`src/rtl/dmem_arbiter.sv`:
```
// Two-port data-memory arbiter: CPU (port 0) vs loader/debug (port 1).
// Optional perf counters under `DMEM_ARB_PERF_EN.
module dmem_arbiter #(
  parameter int unsigned AW       = 32,
  parameter int unsigned DW       = 32,
  parameter int unsigned MAX_HOLD = 4
) (
  input  logic          clk,
  input  logic          rst,
  input  logic          m0_req,
  input  logic          m0_we,
  input  logic [2:0]    m0_mode,
  input  logic [AW-1:0] m0_addr,
  input  logic [DW-1:0] m0_wdata,
  output logic          m0_ready,
  output logic [DW-1:0] m0_rdata,
  input  logic          m1_req,
  input  logic          m1_we,
  input  logic [2:0]    m1_mode,
  input  logic [AW-1:0] m1_addr,
  input  logic [DW-1:0] m1_wdata,
  input  logic          m1_lock,
  output logic          m1_ready,
  output logic [DW-1:0] m1_rdata,
  output logic          mem_we,
  output logic [2:0]    mem_mode,
  output logic [AW-1:0] mem_addr,
  output logic [DW-1:0] mem_wdata,
  input  logic [DW-1:0] mem_rdata,
  output logic          cpu_stall,
  output logic [1:0]    owner
`ifdef DMEM_ARB_PERF_EN
  ,
  output logic [31:0]   perf_stall0,
  output logic [31:0]   perf_xfer1
`endif
);

  localparam logic [1:0] IDLE = 2'b00;
  localparam logic [1:0] OWN0 = 2'b01;
  localparam logic [1:0] OWN1 = 2'b10;

  localparam logic [7:0] HOLD_LAST = 8'(MAX_HOLD - 1);

  logic [1:0] owner_q, owner_d;
  logic [7:0] hold_q, hold_d;
  logic       last_q, last_d;

  assign m0_ready  = (owner_q == OWN0) & m0_req;
  assign m1_ready  = (owner_q == OWN1) & m1_req;
  assign cpu_stall = m0_req & ~m0_ready;
  assign owner     = owner_q;
  assign m0_rdata  = mem_rdata;
  assign m1_rdata  = mem_rdata;

  always_comb begin
    mem_we    = 1'b0;
    mem_mode  = '0;
    mem_addr  = '0;
    mem_wdata = '0;
    unique case (1'b1)
      m0_ready: begin
        mem_we    = m0_we;
        mem_mode  = m0_mode;
        mem_addr  = m0_addr;
        mem_wdata = m0_wdata;
      end
      m1_ready: begin
        mem_we    = m1_we;
        mem_mode  = m1_mode;
        mem_addr  = m1_addr;
        mem_wdata = m1_wdata;
      end
      default: ;
    endcase
  end

  always_comb begin
    owner_d = owner_q;
    hold_d  = hold_q;
    last_d  = last_q;
    case (owner_q)
      IDLE: begin
        if (m0_req && m1_req)
          owner_d = last_q ? OWN0 : OWN1;
        else if (m0_req)
          owner_d = OWN0;
        else if (m1_req)
          owner_d = OWN1;
      end
      OWN0: begin
        if (!m0_req)
          owner_d = m1_req ? OWN1 : IDLE;
        else if (m1_req && hold_q == HOLD_LAST)
          owner_d = OWN1;
        else if (hold_q != HOLD_LAST)
          // saturates so a late port-1 request still sees the limit
          hold_d = hold_q + 8'd1;
      end
      OWN1: begin
        if (!m1_req && !m1_lock)
          owner_d = m0_req ? OWN0 : IDLE;
      end
      default: owner_d = IDLE;
    endcase
    if (owner_d != owner_q) begin
      hold_d = '0;
      if (owner_q == OWN0)
        last_d = 1'b0;
      else if (owner_q == OWN1)
        last_d = 1'b1;
    end
  end

  always_ff @(posedge clk or negedge rst) begin
    if (!rst) begin
      owner_q <= IDLE;
      hold_q  <= '0;
      last_q  <= 1'b1;
    end else begin
      owner_q <= owner_d;
      hold_q  <= hold_d;
      last_q  <= last_d;
    end
  end

`ifdef DMEM_ARB_PERF_EN
  logic [31:0] stall0_q, xfer1_q;

  always_ff @(posedge clk or negedge rst) begin
    if (!rst) begin
      stall0_q <= '0;
      xfer1_q  <= '0;
    end else begin
      if (cpu_stall && stall0_q != '1)
        stall0_q <= stall0_q + 32'd1;
      if (m1_ready && xfer1_q != '1)
        xfer1_q <= xfer1_q + 32'd1;
    end
  end

  assign perf_stall0 = stall0_q;
  assign perf_xfer1  = xfer1_q;
`endif

endmodule

```
`config.mk`:
```
export PLATFORM = ihp-sg13g2
export DESIGN_NAME = dmem_arbiter
export DESIGN_NICKNAME = d
export VERILOG_FILES = /design/src/rtl/dmem_arbiter.sv
export SDC_FILE = /design/constraint.sdc
export NUM_CORES = 1
export LEC_CHECK = 0
export ABC_AREA = 1
export BUFFER_PORTS_ARGS = -buffer_cell sg13g2_buf_4
export CAP_MARGIN = 20
export CORE_MARGIN = 20
export CORE_UTILIZATION = 36
export CTS_CLUSTER_SIZE = 5
export DETAILED_ROUTE_END_ITERATION = 6
export PLACE_DENSITY = 0.94
export SLEW_MARGIN = 20
export SYNTH_ARGS = -nofsm -noshare
export SYNTH_HDL_FRONTEND = slang
export SYNTH_SLANG_ARGS = --single-unit
```
`constraint.sdc`:
```
create_clock -name clk -period 2 [get_ports clk]
set_input_delay 0.4 -clock clk [delete_from_list [all_inputs] [get_ports clk]]
set_output_delay 0.4 -clock clk [all_outputs]
set_load 0.005 [all_outputs]
```
=== Word level (Yosys, flattened, before mapping) ===
Index checks and enable logic that the tools add are counted.

* Register bits: 11
* Input bits: 173
* Output and inout port bits: 137
* Logic and storage cells: 47

* $add $sub $neg: 1
* Eq/ne operators: 6
* Mux-type cells: 21
* Bitwise gates (word level): 4
* Reductions and logical operators: 12

{| class="wikitable"
|+ Operators by type and width
! operator !! number
|-
| $pmux 32 s2 || 2
|-
| $mux 8 || 5
|-
| $mux 2 || 8
|-
| $add 8x1->8 const B || 1
|-
| $eq 8x2->1 const B || 1
|-
| $ne 8x2->1 const B || 1
|-
| $reduce_bool 2->1 || 4
|-
| $pmux 2 s3 || 1
|-
| $pmux 3 s2 || 1
|-
| $reduce_and 4->1 || 1
|-
| $and 1x1->1 || 3
|-
| $logic_and 1x1->1 || 3
|-
| $mux 1 || 3
|-
| $eq 2x1->1 const B || 1
|-
| $eq 2x2->1 const B || 1
|-
| $logic_not 1->1 || 2
|-
| $logic_not 2->1 || 1
|-
| $ne 2x1->1 const B || 1
|-
| $ne 2x2->1 || 1
|-
| $pmux 1 s2 || 1
|-
| $reduce_and 2->1 || 1
|-
| $not 1->1 || 1
|}

=== Depth between registers and ports, before layout ===
Gate-level depths: netlist of the first run.

* Word-level depth: 8
* Mapped depth: 11
* Mapped depth without buffers: 10

=== Least setup slack after synthesis of the first run ===
OpenSTA, ideal clock, no wires.

* Kind: input to output
* Start: input port m1_req
* End: output port mem_mode[0]
* Arrival: 923 ps
* Data required time: 1600 ps
* Setup slack: 677 ps
* Cell stages on the path: 6
* Path buffers: 2
* Cells stage by stage: inv_1 > nor2_1 > inv_1 > buf_2 > buf_2 > o21ai_1

* Longest elaborated chain between the ends: 2

{| class="wikitable"
|+ Ends and longest elaborated chain
! element !! line !! source
|-
| from (decl) || 17 || <nowiki>input logic m1_req,</nowiki>
|-
| $and 1x1->1 || 50 || <nowiki>assign m1_ready = (owner_q == OWN1) & m1_req;</nowiki>
|-
| net m1_ready || 23 || <nowiki>output logic m1_ready,</nowiki>
|-
| $pmux 3 s2 || 61 || <nowiki>unique case (1'b1)</nowiki>
|-
| to (decl) || 26 || <nowiki>output logic [2:0] mem_mode,</nowiki>
|}

The timed path passes the listed nets, and every way through them passes these cells.

=== Final worst setup path of the first run ===
* Start: register owner_q[0] (netlist: owner[0])
* End: output port mem_wdata[2]

* Longest elaborated chain between the ends: 3
* Elaborated cells between the ends (all ways): 5
* Those cells by class: eq/ne: 2; mux: 1; bitwise: 2

{| class="wikitable"
|+ Ends and longest elaborated chain
! element !! line !! source
|-
| from (decl) || 45 || <nowiki>logic [1:0] owner_q, owner_d;</nowiki>
|-
| from (signal assigned) || 121 || <nowiki>owner_q <= owner_d;</nowiki>
|-
| $eq 2x2->1 or $eq 2x1->1 (tied branches) || 50, 49 ||
|-
| $and 1x1->1, on equally long branches || 50, 49 ||
|-
| $pmux 32 s2 * || 61 ||
|-
| to (decl) || 28 || <nowiki>output logic [DW-1:0] mem_wdata,</nowiki>
|}

Mark *: on every way between the ends. The rest lies on a longest branch, timed or not.

==> results of run 1 <==
[logic make-up (layout without fill, tap and decap cells)]
kind of cell	Yosys count	in the layout	synth area share [%]
buffers and inverters	160	324	32.23
AOI/OAI and AO/OA	71	71	19.83
DFF	11	11	16.59
and+or+nand+nor	123	123	30.00
xor gates and xnor gates	3	3	1.341
[power by group through the flow]
stage	Combinational (mW)	Sequential (mW)	Clock [mW]
6_report	1.18	0.385	0.106
5_1_grt	1.28	0.390	0.118
4_1_cts	1.19	0.387	0.110
3_5_place_dp	1.19	0.389	0
3_3_place_gp	1.15	0.386	0
2_1_floorplan	0.460	0.381	0
[path summary, 6_finish.rpt]
| kind | startpoint | to | slack [ns] |
|---|---|---|---|
| max | owner[0] | mem_wdata[2] | 0.18 |
| max in group asynchronous | rst | hold_q[2] | 1.34 |
| max reg2reg | owner[0] | hold_q[2] | 0.44 |
| min in group asynchronous | rst | owner[1] | 0.43 |
| min reg2reg | last_q | last_q | 0.32 |
| min | last_q | last_q | 0.32 |
[sequential cells by signal (all words and copies together) (netlist names)]
register	count
hold_q	8
owner	2
last_q	1
[area by class of cell]
| class | count | area share (%) |
|---|---|---|
| inverter | 80 | 7.345 |
| multi-input combinational | 197 | 27.57 |
| clock inverter | 1 | 0.09031 |
| timing repair buffer | 240 | 55.33 |
| sequential | 11 | 8.940 |
| clock buffer | 3 | 0.7225 |
[worst register-to-register path: stages, from the launching register on]
cell and delay, ns:
dfrbpq_1 0.25, inv_4 0.06, nor2_2 0.10, inv_2 0.06, nor2_2 0.19, buf_8 0.15
buf_2 0.12, nand2_2 0.07, nand2_1 0.05, nand3_1 0.10, buf_1 0.20, nor3_2 0.10
[cells in the final DEF, fill, tap and decap left out]
master,instances
dfrbpq_1,11
inv_1,79
inv_4,1
nand4_1,1
nand3_1,6
a21oi_1,1
o21ai_1,70
nor2_2,4
buf_8,2
nor2b_1,2
buf_1,20
buf_2,4
nand2_1,86
nor3_2,5
nor2_1,18
nand2_2,1
inv_2,1
xor2_1,3
buf_4,217
[per-layer routing]
layer | track usage, % | routed length, um
Metal3 | 17.06 | 6691
Metal5 | 0 | 27
Metal4 | 0.3673 | 272
Metal2 | 24.97 | 7126
[metrics by stage]
stage	hold slack, ns	setup slack, ns	cell area, um2	power, mW
floorplan	0.2818	0.6769	3248	0.8404
finish	0.3226	0.1784	6027	1.675
global route	0.3438	0.04655	6027	1.791
global placement	0.2986	0.3391	5978	1.537
detailed placement	0.3148	0.3097	5978	1.578
CTS	0.3262	0.1755	6027	1.691
==> results.py, run 1 <==
metrics = {
    "pwr": {
        "ir_worst_vdd_mv": 3.250,
        "switching_share_pct": 36.85,
        "combPwrFrac_pct": 70.7,
        "p_sw_mw": 0.6173,
        "intPower_mw": 1.058,
        "seqPwrFrac_pct": 23.0,
        "clkPwrFrac_pct": 6.3,
        "power_per_cell_area_nw_per_um2": 277.9,
        "power_leakage_nw": 232.3,
    },
    "logic_synthesis": {
        "ys_warn_count": 1,
        "synth_top_area_share_pct": 19.55,
        "postSynthCellCount": 368,
        "synth_common_cells": "86 x nand2_1, 78 x inv_1, 73 x buf_1",
        "synth_seq_cells": 11,
        "syn_avg_cell_area_um2": 8.825,
        "syn_area_um2": 3248,
        "synth.top_cells.by_area": "o21ai_1 20%, nand2_1 19%, dfrbpq_1 17%, buf_1 16%, inv_1 13%",
        "synth-seq-area-share_pct": 16.59,
        "yosys_most_used_dff": "dfrbpq_1",
        "yosysTopAreaCell": "o21ai_1",
        "yosys.cell_count.top_type": "nand2_1",
        "synth.distinct_cells": 18,
        "synth_fp_nets": 541,
    },
    "setup_path": {
        "crit_path_end_kind": "output pin",
        "cp-start-kind": "flop",
        "path_cells": "inv_4 -> nor2_2 -> inv_2 -> nor2_2 -> buf_8 -> buf_1 -> nand2_1 -> o21ai_1 -> buf_4",
        "path_class": "reg2out",
        "cp.arrival_ns": 1.42,
        "crit_required_ns": 1.60,
        "cp_num_buf_inv": 5,
        "r2r.worst_path.cells": 11,
        "crit_path_max_incr_delay_ns": 0.25,
        "critPathTopFamily": "buffers and inverters",
        "crit_cells": 9,
        "slowest_stage": "dfrbpq_1",
        "crit_fanout": 8,
        "cpMostUsedCell": "nor2_2",
    },
    "sta": {
        "finalCriticalPeriod_ns": 1.822,
        "clock.fmax_mhz": 549.0,
        "rsz0062_at_grt": "no",
        "finClkSkew_ns": 0.001583,
        "worst_slew_pin_slew_ns": 0.2253,
        "setup_violations": 0,
        "slew_violations": 0,
        "fanout_violations": 0,
        "fin_tns_setup_ns": 0,
        "hold_viol": 0,
        "layout_worst_path_cycle_share_pct": 91.08,
        "slew_headroom_pct": 91.01,
    },
    "final_layout": {
        "final_layout_size_suffix_gt1_share_pct": 44.17,
        "area_growth_pct": 85.59,
        "multi_input_area_um2": 1662,
        "seqCellArea_um2": 538.9,
        "fin_util_pct": 70.26,
        "fin_nets": 706,
        "num_antenna_cells": 0,
        "fill_cells": 409,
        "final_cells": 532,
    },
    "global_route": {
        "overflow": 0,
        "antenna_found_initial": 0,
        "grt_pass1_wl_um": 20380,
        "grt.total_usage_pct": 10.36,
        "grt_max_degree": 9,
        "grt_pass1_vias": 2743,
    },
    "die": {
        "die_w_um": 135.0,
        "die-area_um2": 18220,
        "coreArea_um2": 8578,
        "tap_cells": 0,
        "io_pins": 310,
        "chipHeight_um": 135.0,
        "rows": 24,
        "start_util_pct": 37.86,
    },
    "cts": {
        "cts_resized": 0,
        "numCtsBuffers": 3,
        "cts.path.max_buffers": 2,
        "cts_max_level": 1,
        "cts_setup_buffers": 0,
        "clk_latency_ns": 0.17,
        "cts_root_buf": "buf_4",
        "clkTransAtPathRegs_ns": 0.04,
        "tritoncts": "done",
        "cts.sinks": 11,
        "ctsHoldBuffers": 0,
    },
    "worst_hold_path": {
        "hp-class": "reg2reg",
        "holdPathStages": 2,
    },
    "placement": {
        "gp_congestion": 0.6101,
        "place_inst": 528,
        "hpwl_um": 13070,
        "portBuffers": 213,
    },
    "route": {
        "postRouteAntennaNets": 0,
        "wirelength_um": 14120,
        "drtIter0Drc": 111,
        "drc": 0,
        "wl_per_cell_um": 26.54,
        "vias": 2630,
        "first_pass_iters": 4,
        "viasPerCell": 4.944,
    },
    "status": {
        "status": "completed",
    },
    "run": {
        "maxCapViolCount": 0,
    },
}
No activity file was read; power rests on OpenSTA's default activity.
==> run 2: changes to the inputs <==
CORE_UTILIZATION = 33   (was 36)
PLACE_DENSITY = 0.87   (was 0.94)
clock period = 1.8 ns   (was 2 ns; I/O delays follow)
==> run 2 against run 1 <==
Global-route usage is 0.91 points lower. Clock skew is essentially flat. Register-to-register slack worse by 0.08 ns. Clock power increased by 8%. Largest power group unchanged.
==> results.py, run 2 (synthesis results as in run 1) <==
metrics = {
    "status": {
        "status": "completed",
    },
    "final_layout": {
        "area_growth_pct": 85.42,
        "largest_register": "hold_q",
        "layout_common_cells": "217 x buf_4, 86 x nand2_1, 78 x inv_1",
        "fin_nets": 709,
        "multi_input_area_um2": 1662,
        "final_layout_size_suffix_gt1_share_pct": 44.11,
        "seqCellArea_um2": 538.9,
        "fin_util_pct": 64.45,
        "num_antenna_cells": 0,
        "mostFrequentLayoutCell": "buf_4",
        "largest_register_ffs": 8,
        "fill_cells": 504,
    },
    "setup_path": {
        "crit_path_end_kind": "output pin",
        "path_class": "reg2out",
        "endpoint": "mem_mode[2]",
        "cp.arrival_ns": 1.30,
        "cp-start-kind": "flop",
        "critPathLaunch": "owner[0]",
        "r2r_start": "owner[0]",
        "r2r-end": "hold_q[3]",
        "r2r_slack_ns": 0.36,
        "r2r.worst_path.cells": 11,
        "crit_required_ns": 1.44,
        "crit_fanout": 8,
    },
    "route": {
        "drc": 0,
        "drtIter0Drc": 162,
        "wirelength_um": 13890,
        "viasPerCell": 4.690,
        "wl_per_cell_um": 25.95,
        "vias": 2509,
        "first_pass_iters": 4,
        "postRouteAntennaNets": 0,
    },
    "placement": {
        "gp_congestion": 0.6191,
        "hpwl_um": 12820,
        "portBuffers": 213,
        "dp_slack_ns": 0.1682,
    },
    "sta": {
        "clock.fmax_mhz": 601.8,
        "slew_headroom_pct": 91.50,
        "fanout_violations": 0,
        "layout_setup_ws_ns": 0.1383,
        "layout_worst_path_cycle_share_pct": 92.32,
        "finalCriticalPeriod_ns": 1.662,
        "hold_viol": 0,
        "rsz0062_at_grt": "no",
        "slew_violations": 0,
        "worst_slew_pin_slew_ns": 0.2131,
        "setup_violations": 0,
        "fin_tns_setup_ns": 0,
        "finClkSkew_ns": 0.001349,
    },
    "cts": {
        "clkTransAtPathRegs_ns": 0.04,
        "cts_setup_buffers": 0,
        "tritoncts": "done",
        "numCtsBuffers": 3,
        "cts.path.max_buffers": 2,
        "cts_root_buf": "buf_4",
        "cts_max_level": 1,
        "cts.sinks": 11,
        "clk_latency_ns": 0.17,
    },
    "run": {
        "maxCapViolCount": 0,
    },
    "die": {
        "io_pins": 310,
        "start_util_pct": 34.76,
        "die-area_um2": 19380,
        "rows": 25,
        "die_w_um": 139.2,
        "coreArea_um2": 9344,
        "tap_cells": 0,
        "chipHeight_um": 139.2,
    },
    "pwr": {
        "p_sw_mw": 0.6734,
        "power_per_cell_area_nw_per_um2": 305.5,
        "switching_share_pct": 36.61,
        "clkPwrFrac_pct": 6.3,
        "ir_worst_vdd_mv": 5.224,
        "combPwrFrac_pct": 70.5,
        "power_leakage_nw": 271.1,
        "seqPwrFrac_pct": 23.3,
        "intPower_mw": 1.166,
    },
    "global_route": {
        "grt.total_usage_pct": 9.442,
        "grt_pass1_vias": 2631,
        "overflow": 0,
        "grt_pass1_wl_um": 20070,
        "antenna_found_initial": 0,
        "grt_max_degree": 9,
    },
    "worst_hold_path": {
        "hp-class": "reg2reg",
    },
}
[run 2: cell count changes in the layout (fill, tap and decap cells not counted)]
cell / previous run / this run
inv_1: 79 / 78
buf_1: 20 / 23
buf_8: 2 / 0
inv_2: 1 / 2
buf_2: 4 / 6
[run 2: metal layers]
metal   wire length, um  share of wire (%)  vias to the layer above  track usage (%)
Metal1                -                  -                     1378                -
Metal2             6856                 49                     1093            21.91
Metal3             6747                 49                       38            16.11
Metal4              281                2.0                        0           0.4810
Metal5                0                  0                        -                0
[run 2: how the worst min path moves through the flow]
stage / start / to / slack, ns / cells past startpoint
after global placement: last_q / last_q / 0.30 / 2
after global routing: last_q / last_q / 0.36 / 2
after floorplan: last_q / last_q / 0.28 / 2
final: last_q / last_q / 0.33 / 2
after CTS: last_q / last_q / 0.33 / 2
after detailed placement: last_q / last_q / 0.32 / 2
[run 2: timing repair]
action	4_1_cts	5_1_grt
hold buffers	0	0
setup endpoints to repair	0	10
resized for setup	0	4
[run 2: critical path: stages (launching register included)]
cell	delay (ns)
dfrbpq_1	0.25
inv_4	0.06
nor2_2	0.09
inv_2	0.06
nor2_2	0.06
buf_2	0.09
buf_1	0.09
buf_1	0.17
nand2_1	0.08
o21ai_1	0.06
buf_4	0.13
[run 2: power by group through the flow]
stage | Sequential (mW) | Combinational [mW] | Clock [mW]
2_1_floorplan | 0.423 | 0.511 | 0
3_3_place_gp | 0.430 | 1.27 | 0
3_5_place_dp | 0.432 | 1.30 | 0
4_1_cts | 0.428 | 1.31 | 0.118
5_1_grt | 0.432 | 1.41 | 0.129
6_report | 0.428 | 1.30 | 0.115
[run 2: per-stage QoR]
step / hold slack, ns / instances / total power, mW / instance area [um2]
2_1_floorplan: 0.2818 / 368 / 0.9338 / 3248
3_3_place_gp: 0.3022 / 531 / 1.701 / 5966
3_5_place_dp: 0.3203 / 531 / 1.733 / 5966
4_1_cts: 0.3343 / 535 / 1.851 / 6015
5_1_grt: 0.3612 / 535 / 1.971 / 6022
6_report: 0.3334 / 535 / 1.840 / 6022
[run 2: area by class of cell]
| type | instances | share of cell area, % |
|---|---|---|
| Clock buffer | 3 | 0.7231 |
| Clock inverter | 1 | 0.09039 |
| Inverter | 80 | 7.382 |
| Multi-Input combinational cell | 197 | 27.60 |
| Sequential cell | 11 | 8.948 |
| Timing Repair Buffer | 243 | 55.26 |
==> run 3: changes to the inputs <==
SETUP_SLACK_MARGIN = 0.15   (was default)
==> run 3 against run 2 <==
Utilization grew 0.19 points. Final cell count is the same. Sequential share of layout area is essentially flat. Clock power is essentially flat. Worst setup slack gained 0.12 ns. Register-to-register slack gained 0.05 ns. Die area is the same. Count of clock-buffer cells in the layout is the same. Global-route usage is essentially flat. Largest cell class unchanged.
==> results.py, run 3 (synthesis results as in run 1) <==
metrics = {
    "route": {
        "vias": 2515,
        "drc": 0,
        "wl_per_cell_um": 25.94,
        "wirelength_um": 13880,
        "drtIter0Drc": 145,
        "viasPerCell": 4.701,
        "postRouteAntennaNets": 0,
        "first_pass_iters": 4,
    },
    "sta": {
        "finalCriticalPeriod_ns": 1.546,
        "slew_violations": 0,
        "fanout_violations": 0,
        "worst_slew_pin_slew_ns": 0.2117,
        "slew_headroom_pct": 91.56,
        "clock.fmax_mhz": 647.0,
        "setup_violations": 0,
        "fin_tns_setup_ns": 0,
        "layout_worst_path_cycle_share_pct": 85.86,
        "rsz0062_at_grt": "yes",
        "hold_viol": 0,
        "finClkSkew_ns": 0.001256,
    },
    "cts": {
        "cts.path.max_buffers": 2,
        "cts_root_buf": "buf_4",
        "clkTransAtPathRegs_ns": 0.04,
        "numCtsBuffers": 3,
        "cts_max_level": 1,
        "tritoncts": "done",
        "clk_latency_ns": 0.17,
        "cts.sinks": 11,
    },
    "global_route": {
        "grt_pass1_wl_um": 20030,
        "grt_pass1_vias": 2626,
        "grt.total_usage_pct": 9.431,
        "overflow": 0,
        "grt_max_degree": 9,
        "antenna_found_initial": 0,
    },
    "pwr": {
        "seqPwrFrac_pct": 23.4,
        "power_per_cell_area_nw_per_um2": 306.4,
        "power_leakage_nw": 271.3,
        "p_sw_mw": 0.6736,
        "ir_worst_vdd_mv": 4.957,
        "p_total_mw": 1.851,
        "switching_share_pct": 36.39,
        "combPwrFrac_pct": 70.4,
        "clkPwrFrac_pct": 6.2,
        "intPower_mw": 1.177,
    },
    "setup_path": {
        "path_class": "reg2out",
        "slowest_stage": "dfrbpq_2",
        "r2r.worst_path.cells": 11,
        "crit_path_max_incr_delay_ns": 0.22,
        "path_cells": "inv_4 -> nor2_2 -> inv_2 -> nor2_2 -> buf_2 -> buf_1 -> nand2_1 -> o21ai_1 -> buf_4",
        "cp.arrival_ns": 1.19,
        "crit_fanout": 8,
        "r2r_start": "owner[0]",
        "critPathLaunch": "owner[0]",
        "crit_required_ns": 1.44,
        "cpMostUsedCell": "nor2_2",
        "r2r-end": "hold_q[3]",
        "crit_path_end_kind": "output pin",
        "endpoint": "mem_addr[1]",
        "r2r_slack_ns": 0.41,
        "cp-start-kind": "flop",
    },
    "final_layout": {
        "largest_register_ffs": 8,
        "fill_cells": 499,
        "num_antenna_cells": 0,
        "largest_register": "hold_q",
        "seqCellArea_um2": 542.5,
        "final_layout_size_suffix_gt1_share_pct": 45.23,
        "mostFrequentLayoutCell": "buf_4",
        "multi_input_area_um2": 1666,
        "layout_common_cells": "218 x buf_4, 86 x nand2_1, 78 x inv_1",
        "area_growth_pct": 85.98,
        "fin_nets": 709,
    },
    "worst_hold_path": {
        "hp-class": "reg2reg",
    },
    "run": {
        "maxCapViolCount": 0,
    },
    "die": {
        "tap_cells": 0,
        "die_w_um": 139.2,
        "rows": 25,
        "coreArea_um2": 9344,
        "die-area_um2": 19380,
        "start_util_pct": 34.76,
        "chipHeight_um": 139.2,
        "io_pins": 310,
    },
    "placement": {
        "portBuffers": 213,
        "hpwl_um": 12820,
        "gp_congestion": 0.6191,
    },
    "status": {
        "status": "completed",
    },
}
[run 3: cell type report]
cell class	instances	area share [%]
multi-input cells	197	27.58
flip-flops and latches	11	8.982
repair buffers	243	55.27
inverters	80	7.360
clock inverters	1	0.09012
clock buffers	3	0.7209
[run 3: through the flow]
step | util, % | hold slack, ns | std cells | worst slack [ns] | cell area [um2]
detailed placement | 63.84 | 0.3203 | 531 | 0.1682 | 5966
finish | 64.64 | 0.3334 | 535 | 0.2544 | 6040
floorplan | - | 0.2818 | 368 | 0.5569 | 3248
global route | 64.64 | 0.3612 | 535 | 0.1486 | 6040
CTS | 64.50 | 0.3343 | 535 | 0.1547 | 6027
global placement | 63.84 | 0.3022 | 531 | 0.2327 | 5966
[run 3: how the worst min path moves through the flow]
stage | from | endpoint | slack, ns | cells past startpoint
after global placement | last_q | last_q | 0.30 | 2
after detailed placement | last_q | last_q | 0.32 | 2
after CTS | last_q | last_q | 0.33 | 2
after floorplan | last_q | last_q | 0.28 | 2
after global routing | last_q | last_q | 0.36 | 2
final | last_q | last_q | 0.33 | 2
[run 3: power groups by stage]
stage | registers [mW] | clock network, mW | logic, mW
2_1_floorplan | 0.423 | 0 | 0.511
3_3_place_gp | 0.430 | 0 | 1.27
3_5_place_dp | 0.432 | 0 | 1.30
4_1_cts | 0.431 | 0.118 | 1.31
5_1_grt | 0.437 | 0.129 | 1.42
6_report | 0.432 | 0.115 | 1.30
[run 3: repair_timing]
item	in CTS	in global routing
hold buffers	0	0
gates resized for setup	7	4
setup endpoints to repair	33	59
setup buffers	0	0
pin swaps	0	0
[run 3: layer usage]
| layer | track usage (%) | vias up | wire (um) |
|---|---|---|---|
| Metal2 | 21.91 | 1099 | 6830 |
| Metal5 | 0 | - | 0 |
| Metal3 | 16.12 | 39 | 6754 |
| Metal4 | 0.4089 | 0 | 291 |
| Metal1 | - | 1377 | - |
[run 3: worst max-delay path: cells and delay by family, from the launching register on]
kind | cells | cell delay, ns
buf+inv | 5 | 0.47
flops | 1 | 0.22
compound gates | 1 | 0.07
simple gates | 3 | 0.25
